$ cat src/rtl/slicer_err_gen.sv
// rtl/slicer_err_gen.sv - decision-directed 4-ASK slicer with error output and averaging-window strobe
module slicer_err_gen #(
    parameter int LFSR_WID = 22
) (
    input  logic                sys_clk,
    input  logic                reset,
    input  logic                sym_clk_en,
    input  logic signed [17:0]  sample_in,
    input  logic signed [17:0]  ref_level,
    output logic [1:0]          decision,
    output logic signed [17:0]  error,
    output logic                err_valid,
    output logic                clr_acc
);

    logic signed [17:0]    s1;
    logic                  s1_valid;
    logic signed [17:0]    ref_hold;
    logic                  ref_reload;
    logic [LFSR_WID-1:0]   win_cnt;

    logic signed [17:0]    ref_clamped;
    logic signed [17:0]    a_cur;
    logic signed [19:0]    a_w;
    logic signed [19:0]    two_a;
    logic signed [19:0]    three_a;
    logic signed [19:0]    s1_w;
    logic signed [19:0]    level;
    logic signed [19:0]    diff;
    logic [1:0]            dec_nx;
    logic signed [17:0]    err_nx;

    // The reload strobe also writes the window's first error, so it slices
    // against the incoming reference to keep one level per window.
    always_comb begin
        ref_clamped = ref_level[17] ? 18'sd0 : ref_level;
        a_cur       = ref_reload ? ref_clamped : ref_hold;
        a_w         = {{2{a_cur[17]}}, a_cur};
        two_a       = a_w <<< 1;
        three_a     = two_a + a_w;
        s1_w        = {{2{s1[17]}}, s1};
        dec_nx      = 2'b00;
        level       = -three_a;
        if (s1_w >= two_a) begin
            dec_nx = 2'b11;
            level  = three_a;
        end else if (s1_w >= 20'sd0) begin
            dec_nx = 2'b10;
            level  = a_w;
        end else if (s1_w >= -two_a) begin
            dec_nx = 2'b01;
            level  = -a_w;
        end
        diff = s1_w - level;
        if (diff > 20'sd131071)
            err_nx = 18'sh1ffff;
        else if (diff < -20'sd131072)
            err_nx = 18'sh20000;
        else
            err_nx = diff[17:0];
    end

    always_ff @(posedge sys_clk) begin
        if (reset) begin
            s1         <= '0;
            s1_valid   <= 1'b0;
            ref_hold   <= '0;
            ref_reload <= 1'b1;
            win_cnt    <= '0;
            decision   <= 2'b00;
            error      <= '0;
            err_valid  <= 1'b0;
            clr_acc    <= 1'b0;
        end else begin
            clr_acc <= 1'b0;
            if (clr_acc)
                ref_reload <= 1'b1;
            if (sym_clk_en) begin
                s1        <= sample_in;
                s1_valid  <= 1'b1;
                decision  <= dec_nx;
                error     <= err_nx;
                err_valid <= s1_valid;
                if (ref_reload) begin
                    ref_hold   <= ref_clamped;
                    ref_reload <= 1'b0;
                end
                // Only real errors advance the window; wrap marks its last one.
                if (s1_valid) begin
                    win_cnt <= win_cnt + LFSR_WID'(1);
                    if (win_cnt == '1)
                        clr_acc <= 1'b1;
                end
            end
        end
    end

endmodule

$ cat config.mk
export PLATFORM = ihp-sg13g2
export DESIGN_NAME = slicer_err_gen
export DESIGN_NICKNAME = d
export VERILOG_FILES = /design/src/rtl/slicer_err_gen.sv
export SDC_FILE = /design/constraint.sdc
export NUM_CORES = 1
export LEC_CHECK = 0
export BUFFER_PORTS_ARGS = -buffer_cell sg13g2_buf_2
export CAP_MARGIN = 20
export CORE_AREA = 18 18 127 238
export CTS_CLUSTER_SIZE = 6
export DETAILED_ROUTE_END_ITERATION = 8
export DIE_AREA = 0 0 145 256
export PLACE_DENSITY = 0.85
export SYNTH_ARGS = -nofsm -noshare
export SYNTH_HDL_FRONTEND = slang
export SYNTH_SLANG_ARGS = --single-unit
$ cat constraint.sdc
create_clock -name sys_clk -period 5.4 [get_ports sys_clk]
set_input_delay 1.08 -clock sys_clk [delete_from_list [all_inputs] [get_ports sys_clk]]
set_output_delay 1.08 -clock sys_clk [all_outputs]
set_load 0.05 [all_outputs]
==> results.json, run 1 <==
{
  "status": "finished with violations",
  "violations": "max-fanout violations",
  "fin_cells": 1276,
  "critPathSlowestCell": "a22oi_1",
  "required_ns": 5.57,
  "cp-end-kind": "flip-flop",
  "insertion_delay_ns": 0.30,
  "period_minus_slack_ns": 5.10,
  "postLayoutCoreUtil_pct": 67.7,
  "path_clk_slew_ns": 0.03,
  "io_pins": 61,
  "leakage_nw": 542,
  "chipWidth_um": 145,
  "hold_violations": 0,
  "rsz0062_at_grt": "no",
  "r2r_slack_ns": 0.69,
  "cts.sinks": 82,
  "initial_utilization_pct": 59.9,
  "n_antenna_cell": 0,
  "die-area_um2": 37100,
  "drc_errors": 0,
  "drv_slew": 0,
  "ys_warn_count": 1,
  "drt_iter0_markers": 908,
  "syn_area_per_cell_um2": 12.8,
  "cpPeakStageDelay_ns": 0.27,
  "setup_violations": 0,
  "grt.total_usage_pct": 11.3,
  "fillers": 1259,
  "grt_max_degree": 17,
  "ys_types": 38,
  "metal4_usage_pct": 2.96,
  "final_area_um2": 15800,
  "grt-busiest-layer": "Metal2",
  "p_per_area_nw_per_um2": 139,
  "place_inst": 1234,
  "area_growth_pct": 13.1,
  "metal3_usage_pct": 12.9,
  "critPathKind": "input port to flip-flop",
  "hold_path.class": "flip-flop to flip-flop",
  "wl_per_cell_um": 24.3,
  "syn_area_um2": 14000,
  "startpoint_type": "input port",
  "metal2_usage_pct": 32.5,
  "nWellTaps": 0,
  "grt_overflow": 0,
  "cts_made_buffers": 17,
  "tritoncts": "built",
  "core_area_um2": 23400,
  "grt_pass1_vias": 7505,
  "grt_pass1_wl_mm": 48.4,
  "cp.arrival_ns": 5.27,
  "drt_pass1_iterations": 5,
  "seqCellArea_um2": 4020,
  "clockRootBuffer": "buf_8",
  "holdBufCountCts": 0,
  "placed_area_um2": 14900,
  "gp_congestion": 0.511,
  "tightest_slew_ns": 0.451,
  "ant_nets": 0,
  "die_h_um": 256,
  "htreeDepth": 4,
  "rows": 57,
  "fmax_mhz": 196,
  "post-route-period-util_pct": 94.4,
  "multiInputGateArea_um2": 8770,
  "place_hpwl_mm": 25.0,
  "layout-drive-gt1-share_pct": 10.3,
  "routed_wl_mm": 31.1,
  "crit_path_max_fanout": 8,
  "final_nets": 1303,
  "clk_path_buf_depth": 2,
  "relSlewSlack_pct": 82.0,
  "synth-seq-area-share_pct": 28.7,
  "io_buffers": 60,
  "vdd_drop_max_mv": 2.15,
  "drv_fanout": 1,
  "synth_cells": 1094,
  "cap_viol_max_count": 0,
  "num_vias": 8382,
  "ys_seq_elements": 82,
  "vias_per_cell": 6.57,
  "finalClockSkew_ns": 0.0101,
  "antenna_found_initial": 0
}
## what timing repair did
item / 4_1_cts / 5_1_grt
setup endpoints to repair: 0 / 16
endpoints found under the hold margin: 0 / 0
resized for setup: 0 / 5
setup buffers: 0 / 11
## registers in the layout (all words and copies together) (netlist names)
register and cells:
win_cnt 22, error 18, ref_hold 18, s1 18, decision 2, clr_acc 1, err_valid 1, ref_reload 1
s1_valid 1
## cell type report
| type | instances | share of cell area (%) |
|---|---|---|
| Multi-Input combinational cell | 874 | 55.5 |
| Clock buffer | 17 | 4.74 |
| Sequential cell | 82 | 25.4 |
| Tie cell | 82 | 3.76 |
| Inverter | 35 | 1.20 |
| Clock inverter | 14 | 0.482 |
| Timing Repair Buffer | 172 | 8.98 |
## layer usage
metal / vias to the layer above / routed length (um) / part of all wire [%]
Metal5: - / 52 / 0.17
Metal4: 12 / 4940 / 16
Metal3: 585 / 10300 / 33
Metal2: 3691 / 15700 / 51
Metal1: 4094 / - / -
## critical path, delay by kind of cell
family                 cells  cell delay (ns)
XOR/XNOR                   1             0.18
AO/OA/AOI/OAI             11             1.70
AND/OR/NAND/NOR           11             1.39
buffers and inverters      7             0.91
## synth_stat cells, drive strengths merged
cell type  count  area share, %
nand2        140            7.6
a21oi        130            9.0
buf          102            7.4
nor2          94            4.9
o21ai         90            5.8
dfrbpq        82             29
xnor2         66            6.8
nand2b        48            3.2
nand3         42            2.7
inv           35            1.4
nand3b        32            2.9
and2          29            1.9
a221oi        23            2.4
a22oi         23            1.8
nor3          22            1.5
nor2b         21            1.4
a21o          20            1.8
nand4         19            1.5
or2           14           0.91
nor4          13            1.3
mux2          11            1.4
and3          10           0.91
xor2           9           0.93
or3            8           0.73
or4            7           0.73
and4           3           0.32
tiehi          1          0.052
## where the power goes
part	switching, W	internal [W]
Sequential	0.0000204	0.000874
Clock	0.000214	0.000451
Combinational	0.000395	0.000241
## stage by stage
stage	power, W	worst slack, ns	hold WS, ns	TNS, ns
finish	0.00220	0.302	0.297	0
global route	0.00229	0.00775	0.308	0
CTS	0.00219	0.275	0.298	0
detailed placement	0.00152	-0.00512	0.285	-0.00512
global placement	0.00151	0.151	0.278	0
floorplan	0.00141	0.683	0.267	0
## cell families after synthesis
family	share of synthesized area, %
AOI/OAI and AO/OA	20.8
xor gates and xnor gates	7.78
buffers and inverters	8.71
DFF	28.7
muxes	1.43
other	0.0519
and+or+nand+nor	32.5
## final timing paths
kind              cells after the start            to          start
hold / removal                        2  ref_hold[10]   ref_hold[10]
setup / recovery                     30      error[4]  ref_level[17]
hold reg to reg                       2  ref_hold[10]   ref_hold[10]
setup reg to reg                     31      error[4]     ref_reload
## cells in the final DEF (no fill, tap or decap)
cell type	synthesis	final
a21o_1	20	19
a21o_2	0	1
a21oi_1	115	115
a21oi_2	15	15
a221oi_1	23	23
a22oi_1	23	23
and2_1	29	29
and3_1	10	10
and4_1	2	2
and4_2	1	1
buf_1	64	100
buf_16	2	16
buf_2	19	66
buf_4	11	5
buf_8	6	2
dfrbpq_1	82	82
inv_1	35	49
mux2_1	11	11
nand2_1	126	125
nand2_2	14	15
nand2b_1	45	45
nand2b_2	3	3
nand3_1	42	42
nand3b_1	32	32
nand4_1	19	19
nor2_1	93	93
nor2_2	1	1
nor2b_1	21	21
nor3_1	21	20
nor3_2	1	2
nor4_1	9	8
nor4_2	4	5
o21ai_1	90	90
or2_1	14	14
or3_1	8	8
or4_1	7	7
tiehi	1	82
xnor2_1	66	66
xor2_1	9	9
No activity file was read; power rests on OpenSTA's default activity.
==> inputs of run 2 (changes only) <==
--- a/config.mk
+++ b/config.mk
@@ -7,10 +7,10 @@
 export LEC_CHECK = 0
 export BUFFER_PORTS_ARGS = -buffer_cell sg13g2_buf_2
 export CAP_MARGIN = 20
-export CORE_AREA = 18 18 127 238
+export CORE_AREA = 20 20 129 240
 export CTS_CLUSTER_SIZE = 6
 export DETAILED_ROUTE_END_ITERATION = 8
-export DIE_AREA = 0 0 145 256
+export DIE_AREA = 0 0 149 260
 export PLACE_DENSITY = 0.85
 export SYNTH_ARGS = -nofsm -noshare
 export SYNTH_HDL_FRONTEND = slang
==> run 2 against run 1 <==
  * The flow still finishes with violations (max-fanout violations)
  * Clock power increased by 1%
  * Global-route usage decreased by 0.50 points
  * Clock skew increased by 0.0019 ns
  * Final area increased by 0.32%
  * Die area increased by 4.4%
  * Critical path depth unchanged
  * Maximum frequency decreased by 1.5%
  * Worst setup slack got worse by 0.077 ns
  * Power increased by 0.75%
  * Largest power group unchanged
  * Highest routed layer unchanged
==> results.json, run 2 (synthesis results as in run 1) <==
{
  "cp-end-kind": "flip-flop",
  "startpoint_type": "input port",
  "largest_register_ff_count": 22,
  "nWellTaps": 0,
  "power_frac_comb_pct": 29.2,
  "setup_violations": 0,
  "period_minus_slack_ns": 5.18,
  "antenna_found_initial": 0,
  "die-area_um2": 38700,
  "hold_path.class": "flip-flop to flip-flop",
  "path_clk_slew_ns": 0.03,
  "fillers": 1256,
  "place_inst": 1241,
  "power.internal_w": 0.00157,
  "status": "finished with violations",
  "switching_share_pct": 28.8,
  "cp_common_cell": "a221oi_1",
  "drt_pass1_iterations": 4,
  "place_hpwl_mm": 24.5,
  "io_pins": 61,
  "cp.arrival_ns": 5.35,
  "grt-busiest-layer": "Metal2",
  "grt_max_degree": 17,
  "crit_path_max_fanout": 8,
  "metal2_usage_pct": 30.6,
  "gp_congestion": 0.493,
  "tightest_slew_ns": 0.515,
  "power_w": 0.00221,
  "htreeDepth": 4,
  "reg2reg_depth": 30,
  "grt.total_usage_pct": 10.8,
  "drt_iter0_markers": 600,
  "grt_pass1_vias": 7533,
  "tritoncts": "built",
  "r2r_end": "error[0]",
  "power_frac_clock_pct": 30.4,
  "fmax_mhz": 193,
  "num_vias": 8212,
  "grt_pass1_wl_mm": 48.1,
  "ant_nets": 0,
  "n_antenna_cell": 0,
  "vdd_drop_max_mv": 2.55,
  "drv_fanout": 1,
  "crit_path_start": "ref_level[17]",
  "die_h_um": 260,
  "r2r_slack_ns": 0.57,
  "cp-endpoint": "error[0]",
  "core_area_um2": 23400,
  "finalClockSkew_ns": 0.0120,
  "grt_overflow": 0,
  "p_per_area_nw_per_um2": 139,
  "leakage_nw": 543,
  "clockRootBuffer": "buf_8",
  "final_common_cell": "nand2_1",
  "power_frac_seq_pct": 40.4,
  "critPathSlowestCell": "nand4_1",
  "fin_cells": 1281,
  "cts_made_buffers": 17,
  "io_buffers": 60,
  "timing.rr.start": "ref_reload",
  "required_ns": 5.58,
  "routed_wl_mm": 30.9,
  "clk_path_buf_depth": 2,
  "chipWidth_um": 149,
  "relSlewSlack_pct": 79.5,
  "regMostFlops": "win_cnt",
  "wl_per_cell_um": 24.1,
  "layout_common_cells": "nand2_1, a21oi_1, buf_1",
  "rows": 57,
  "post-route-period-util_pct": 95.8,
  "vias_per_cell": 6.41,
  "final_nets": 1308,
  "cpPeakStageDelay_ns": 0.25,
  "power.switching_w": 0.000638,
  "layout-drive-gt1-share_pct": 10.9,
  "initial_utilization_pct": 59.9,
  "metal3_usage_pct": 12.8,
  "cap_viol_max_count": 0,
  "area_growth_pct": 13.4,
  "critPathKind": "input port to flip-flop",
  "insertion_delay_ns": 0.30,
  "drv_slew": 0,
  "drc_errors": 0,
  "holdBufCountCts": 0,
  "violations": "max-fanout violations",
  "hold_violations": 0,
  "metal4_usage_pct": 1.98,
  "cts.sinks": 82
}
==> run 2: metrics by stage <==
stage | setup WS (ns) | instance area, um2 | utilization, % | setup TNS [ns] | hold WS (ns)
2_1_floorplan | 0.683 | 14600 | - | 0 | 0.267
3_3_place_gp | 0.122 | 15000 | 64.0 | 0 | 0.279
3_5_place_dp | 0.0193 | 15000 | 64.0 | 0 | 0.291
4_1_cts | 0.287 | 15800 | 67.5 | 0 | 0.299
5_1_grt | -0.0551 | 15900 | 67.9 | -0.383 | 0.317
6_report | 0.225 | 15900 | 67.9 | 0 | 0.301
==> run 2: how the worst min path moves through the flow <==
stage | start | end | slack, ns | cells after the start
floorplan | ref_hold[17] | ref_hold[17] | 0.27 | 1
global placement | ref_hold[17] | ref_hold[17] | 0.28 | 1
detailed placement | ref_hold[11] | ref_hold[11] | 0.29 | 2
CTS | ref_hold[11] | ref_hold[11] | 0.30 | 2
global route | ref_hold[11] | ref_hold[11] | 0.32 | 2
finish | ref_hold[10] | ref_hold[10] | 0.30 | 2
==> run 2: layout make-up <==
class | instances | area [um2] | share of cell area, %
multi-input combinational | 874 | 8770 | 55.2
sequential | 82 | 4020 | 25.3
clock buffer | 17 | 749 | 4.72
timing repair buffer | 177 | 1480 | 9.30
inverter | 35 | 191 | 1.20
tie | 82 | 595 | 3.75
clock inverter | 14 | 76.2 | 0.480
==> run 2: metal layers <==
layer / share of wire (%) / wire, um
Metal5: 0.13 / 39
Metal3: 34 / 10500
Metal4: 13 / 4160
Metal2: 52 / 16200
==> run 2: power by group through the flow <==
stage | logic (W) | registers (W) | clock network, W
CTS | 0.000635 | 0.000895 | 0.000683
detailed placement | 0.000630 | 0.000902 | 0
global placement | 0.000621 | 0.000901 | 0
floorplan | 0.000469 | 0.000938 | 0
global route | 0.000703 | 0.000898 | 0.000708
finish | 0.000646 | 0.000894 | 0.000673
==> run 2: critical path, delay by kind of cell <==
family	cells	cell delay, ns
XOR/XNOR	1	0.16
AND/OR/NAND/NOR	10	1.43
buffers and inverters	7	0.86
AO/OA/AOI/OAI	12	1.82
==> run 2: repair_timing <==
item	CTS	global route
resized for setup	0	8
endpoints found under the setup margin	0	17
setup buffers	0	9
==> inputs of run 3 (changes only) <==
==> config.mk (replaced) <==
export PLATFORM = ihp-sg13g2
export DESIGN_NAME = slicer_err_gen
export DESIGN_NICKNAME = d
export VERILOG_FILES = /design/src/rtl/slicer_err_gen.sv
export SDC_FILE = /design/constraint.sdc
export NUM_CORES = 1
export LEC_CHECK = 0
export ABC_AREA = 1
export BUFFER_PORTS_ARGS = -buffer_cell sg13g2_buf_2
export CAP_MARGIN = 20
export CORE_AREA = 20 20 120 221
export CTS_CLUSTER_SIZE = 6
export DETAILED_ROUTE_END_ITERATION = 8
export DIE_AREA = 0 0 140 241
export PLACE_DENSITY = 0.86
export SYNTH_ARGS = -nofsm -noshare
export SYNTH_HDL_FRONTEND = slang
export SYNTH_SLANG_ARGS = --single-unit
==> run 3 against run 2 <==
  * Worst setup slack gained 0.14 ns
  * Critical endpoint is now error[6]
  * Wire length decreased by 19%
  * Global-route usage fell by 0.46 points
  * Clock power decreased by 2%
  * The flow still finishes with violations (max-fanout violations)
==> results.json, run 3 <==
{
  "gp_congestion": 0.506,
  "final_common_cell": "nand2_1",
  "critPathKind": "input port to flip-flop",
  "routed_wl_mm": 25.0,
  "initial_utilization_pct": 58.9,
  "clk_path_buf_depth": 2,
  "cts_made_buffers": 17,
  "htreeDepth": 4,
  "drv_slew": 0,
  "required_ns": 5.57,
  "power_frac_seq_pct": 42.6,
  "ys_types": 36,
  "grt_overflow": 0,
  "postLayoutCoreUtil_pct": 70.0,
  "placed_area_um2": 12700,
  "vdd_drop_max_mv": 1.86,
  "ys.flop_type": "dfrbpq_1",
  "finalClockSkew_ns": 0.0187,
  "synth_area_leaders": "dfrbpq_1, nand2_1, o21ai_1",
  "critPathSlowestCell": "nand3_1",
  "rows": 52,
  "area_growth_pct": 18.7,
  "metal4_length_mm": 2.61,
  "routedLengthmetal2_mm": 13.7,
  "cp_common_cell": "nand2_2",
  "final_nets": 1187,
  "drt_iter0_markers": 487,
  "status": "finished with violations",
  "grt_pass1_wl_mm": 39.9,
  "tightest_slew_ns": 0.487,
  "nWellTaps": 0,
  "final_area_um2": 13700,
  "ys_seq_elements": 82,
  "hold_violations": 0,
  "setup_violations": 0,
  "synth_compound_area_share_pct": 19.3,
  "worst_hold_slack_ns": 0.284,
  "grt_max_degree": 17,
  "cp.arrival_ns": 5.21,
  "yosys-top-cells-count": "nand2_1, inv_1, o21ai_1, a21oi_1, dfrbpq_1",
  "largest_register_ff_count": 22,
  "post-route-period-util_pct": 93.3,
  "hold_path.class": "flip-flop to flip-flop",
  "yosysMostFrequentCell": "nand2_1",
  "leakage_nw": 428,
  "drt_pass1_iterations": 5,
  "power_frac_comb_pct": 25.9,
  "wl_metal3_mm": 8.65,
  "antenna_found_initial": 0,
  "layout-drive-gt1-share_pct": 12.2,
  "fillers": 1064,
  "clockRootBuffer": "buf_8",
  "power.internal_w": 0.00152,
  "startpoint_type": "input port",
  "synth_comb_area_leader": "simple AND/OR/NAND/NOR gates",
  "insertion_delay_ns": 0.31,
  "io_buffers": 60,
  "drv_fanout": 1,
  "io_pins": 61,
  "vias_per_cell": 5.85,
  "drc_errors": 0,
  "violations": "max-fanout violations",
  "num_vias": 6789,
  "synth-seq-area-share_pct": 34.7,
  "power.switching_w": 0.000581,
  "p_per_area_nw_per_um2": 153,
  "path_clk_slew_ns": 0.03,
  "synthSimpleGateAreaFrac_pct": 30.3,
  "switching_share_pct": 27.7,
  "timing.rr.start": "ref_reload",
  "tritoncts": "built",
  "synth_cells": 947,
  "regMostFlops": "win_cnt",
  "place_hpwl_mm": 20.0,
  "chipWidth_um": 140,
  "die_h_um": 241,
  "synth_top_area_cell": "dfrbpq_1",
  "syn_area_um2": 11600,
  "core_area_um2": 19600,
  "synth_xor_area_share_pct": 5.77,
  "cp-end-kind": "flip-flop",
  "wl_per_cell_um": 21.5,
  "die-area_um2": 33700,
  "cts.sinks": 82,
  "relSlewSlack_pct": 80.6,
  "synth_top_cell_area_share_pct": 34.7,
  "grt.total_usage_pct": 10.4,
  "crit_path_start": "ref_level[17]",
  "layout_common_cells": "nand2_1, inv_1, o21ai_1",
  "period_minus_slack_ns": 5.04,
  "holdBufCountCts": 0,
  "min-delay-start": "ref_hold[17]",
  "power_frac_clock_pct": 31.5,
  "cpPeakStageDelay_ns": 0.17,
  "grt_pass1_vias": 6373,
  "muxShareOfSynthArea_pct": 0.314,
  "n_antenna_cell": 0,
  "ys_warn_count": 1,
  "cap_viol_max_count": 0,
  "ant_nets": 0,
  "syn_area_per_cell_um2": 12.2,
  "fmax_mhz": 199,
  "crit_path_max_fanout": 8
}
[run 3: metal layers]
layer | part of all wire (%) | track usage, % | up-vias
Metal4 | 10 | 1.18 | 10
Metal5 | 0.16 | 0 | -
Metal2 | 55 | 30.0 | 2949
Metal3 | 35 | 12.6 | 355
Metal1 | - | - | 3475
[run 3: per-stage QoR]
step / setup WS, ns / cells / power, W / setup TNS (ns)
final: 0.364 / 1160 / 0.00210 / 0
after global routing: -0.0235 / 1160 / 0.00220 / -0.0986
after CTS: 0.266 / 1138 / 0.00209 / 0
after detailed placement: -0.00320 / 1107 / 0.00142 / -0.00517
after global placement: 0.200 / 1107 / 0.00141 / 0
after floorplan: 0.677 / 1028 / 0.00131 / 0
[run 3: final cells by class]
class                      instances  area [um2]  share of cell area (%)
clock buffer                      17         749                    5.46
inverter                         107         628                    4.57
tie                               82         595                    4.33
multi-input combinational        710        6460                    47.0
clock inverter                    14        76.2                   0.555
sequential                        82        4020                    29.3
timing repair buffer             148        1210                    8.79
[run 3: cells by family (layout without fill, tap and decap cells)]
family          after synthesis  count (layout)
simple gates                434             434
xor+xnor                     46              46
mux                           2               2
compound gates              228             228
buf+inv                     154             286
flops                        82              82
other cells                   1              82
[run 3: worst paths after layout]
kind	end	slack [ns]	depth (start not counted)
min	ref_hold[17]	0.28	1
max reg2reg	error[6]	0.71	46
max	error[6]	0.36	49
min reg2reg	ref_hold[17]	0.28	1
[run 3: power groups by stage]
stage | Clock [W] | Sequential, W | Combinational (W)
global placement | 0 | 0.000899 | 0.000513
global route | 0.000700 | 0.000896 | 0.000602
detailed placement | 0 | 0.000901 | 0.000522
CTS | 0.000671 | 0.000894 | 0.000526
floorplan | 0 | 0.000938 | 0.000370
finish | 0.000662 | 0.000893 | 0.000544
[run 3: critical path, delay by kind of cell]
kind,cells,cell delay [ns]
AO/OA/AOI/OAI,5,0.56
buffers and inverters,7,0.48
AND/OR/NAND/NOR,37,3.12
[run 3: what timing repair did]
action                                  in CTS  in global routing
gates resized for setup                      0                  7
setup buffers                                0                 22
endpoints found under the setup margin       0                 17
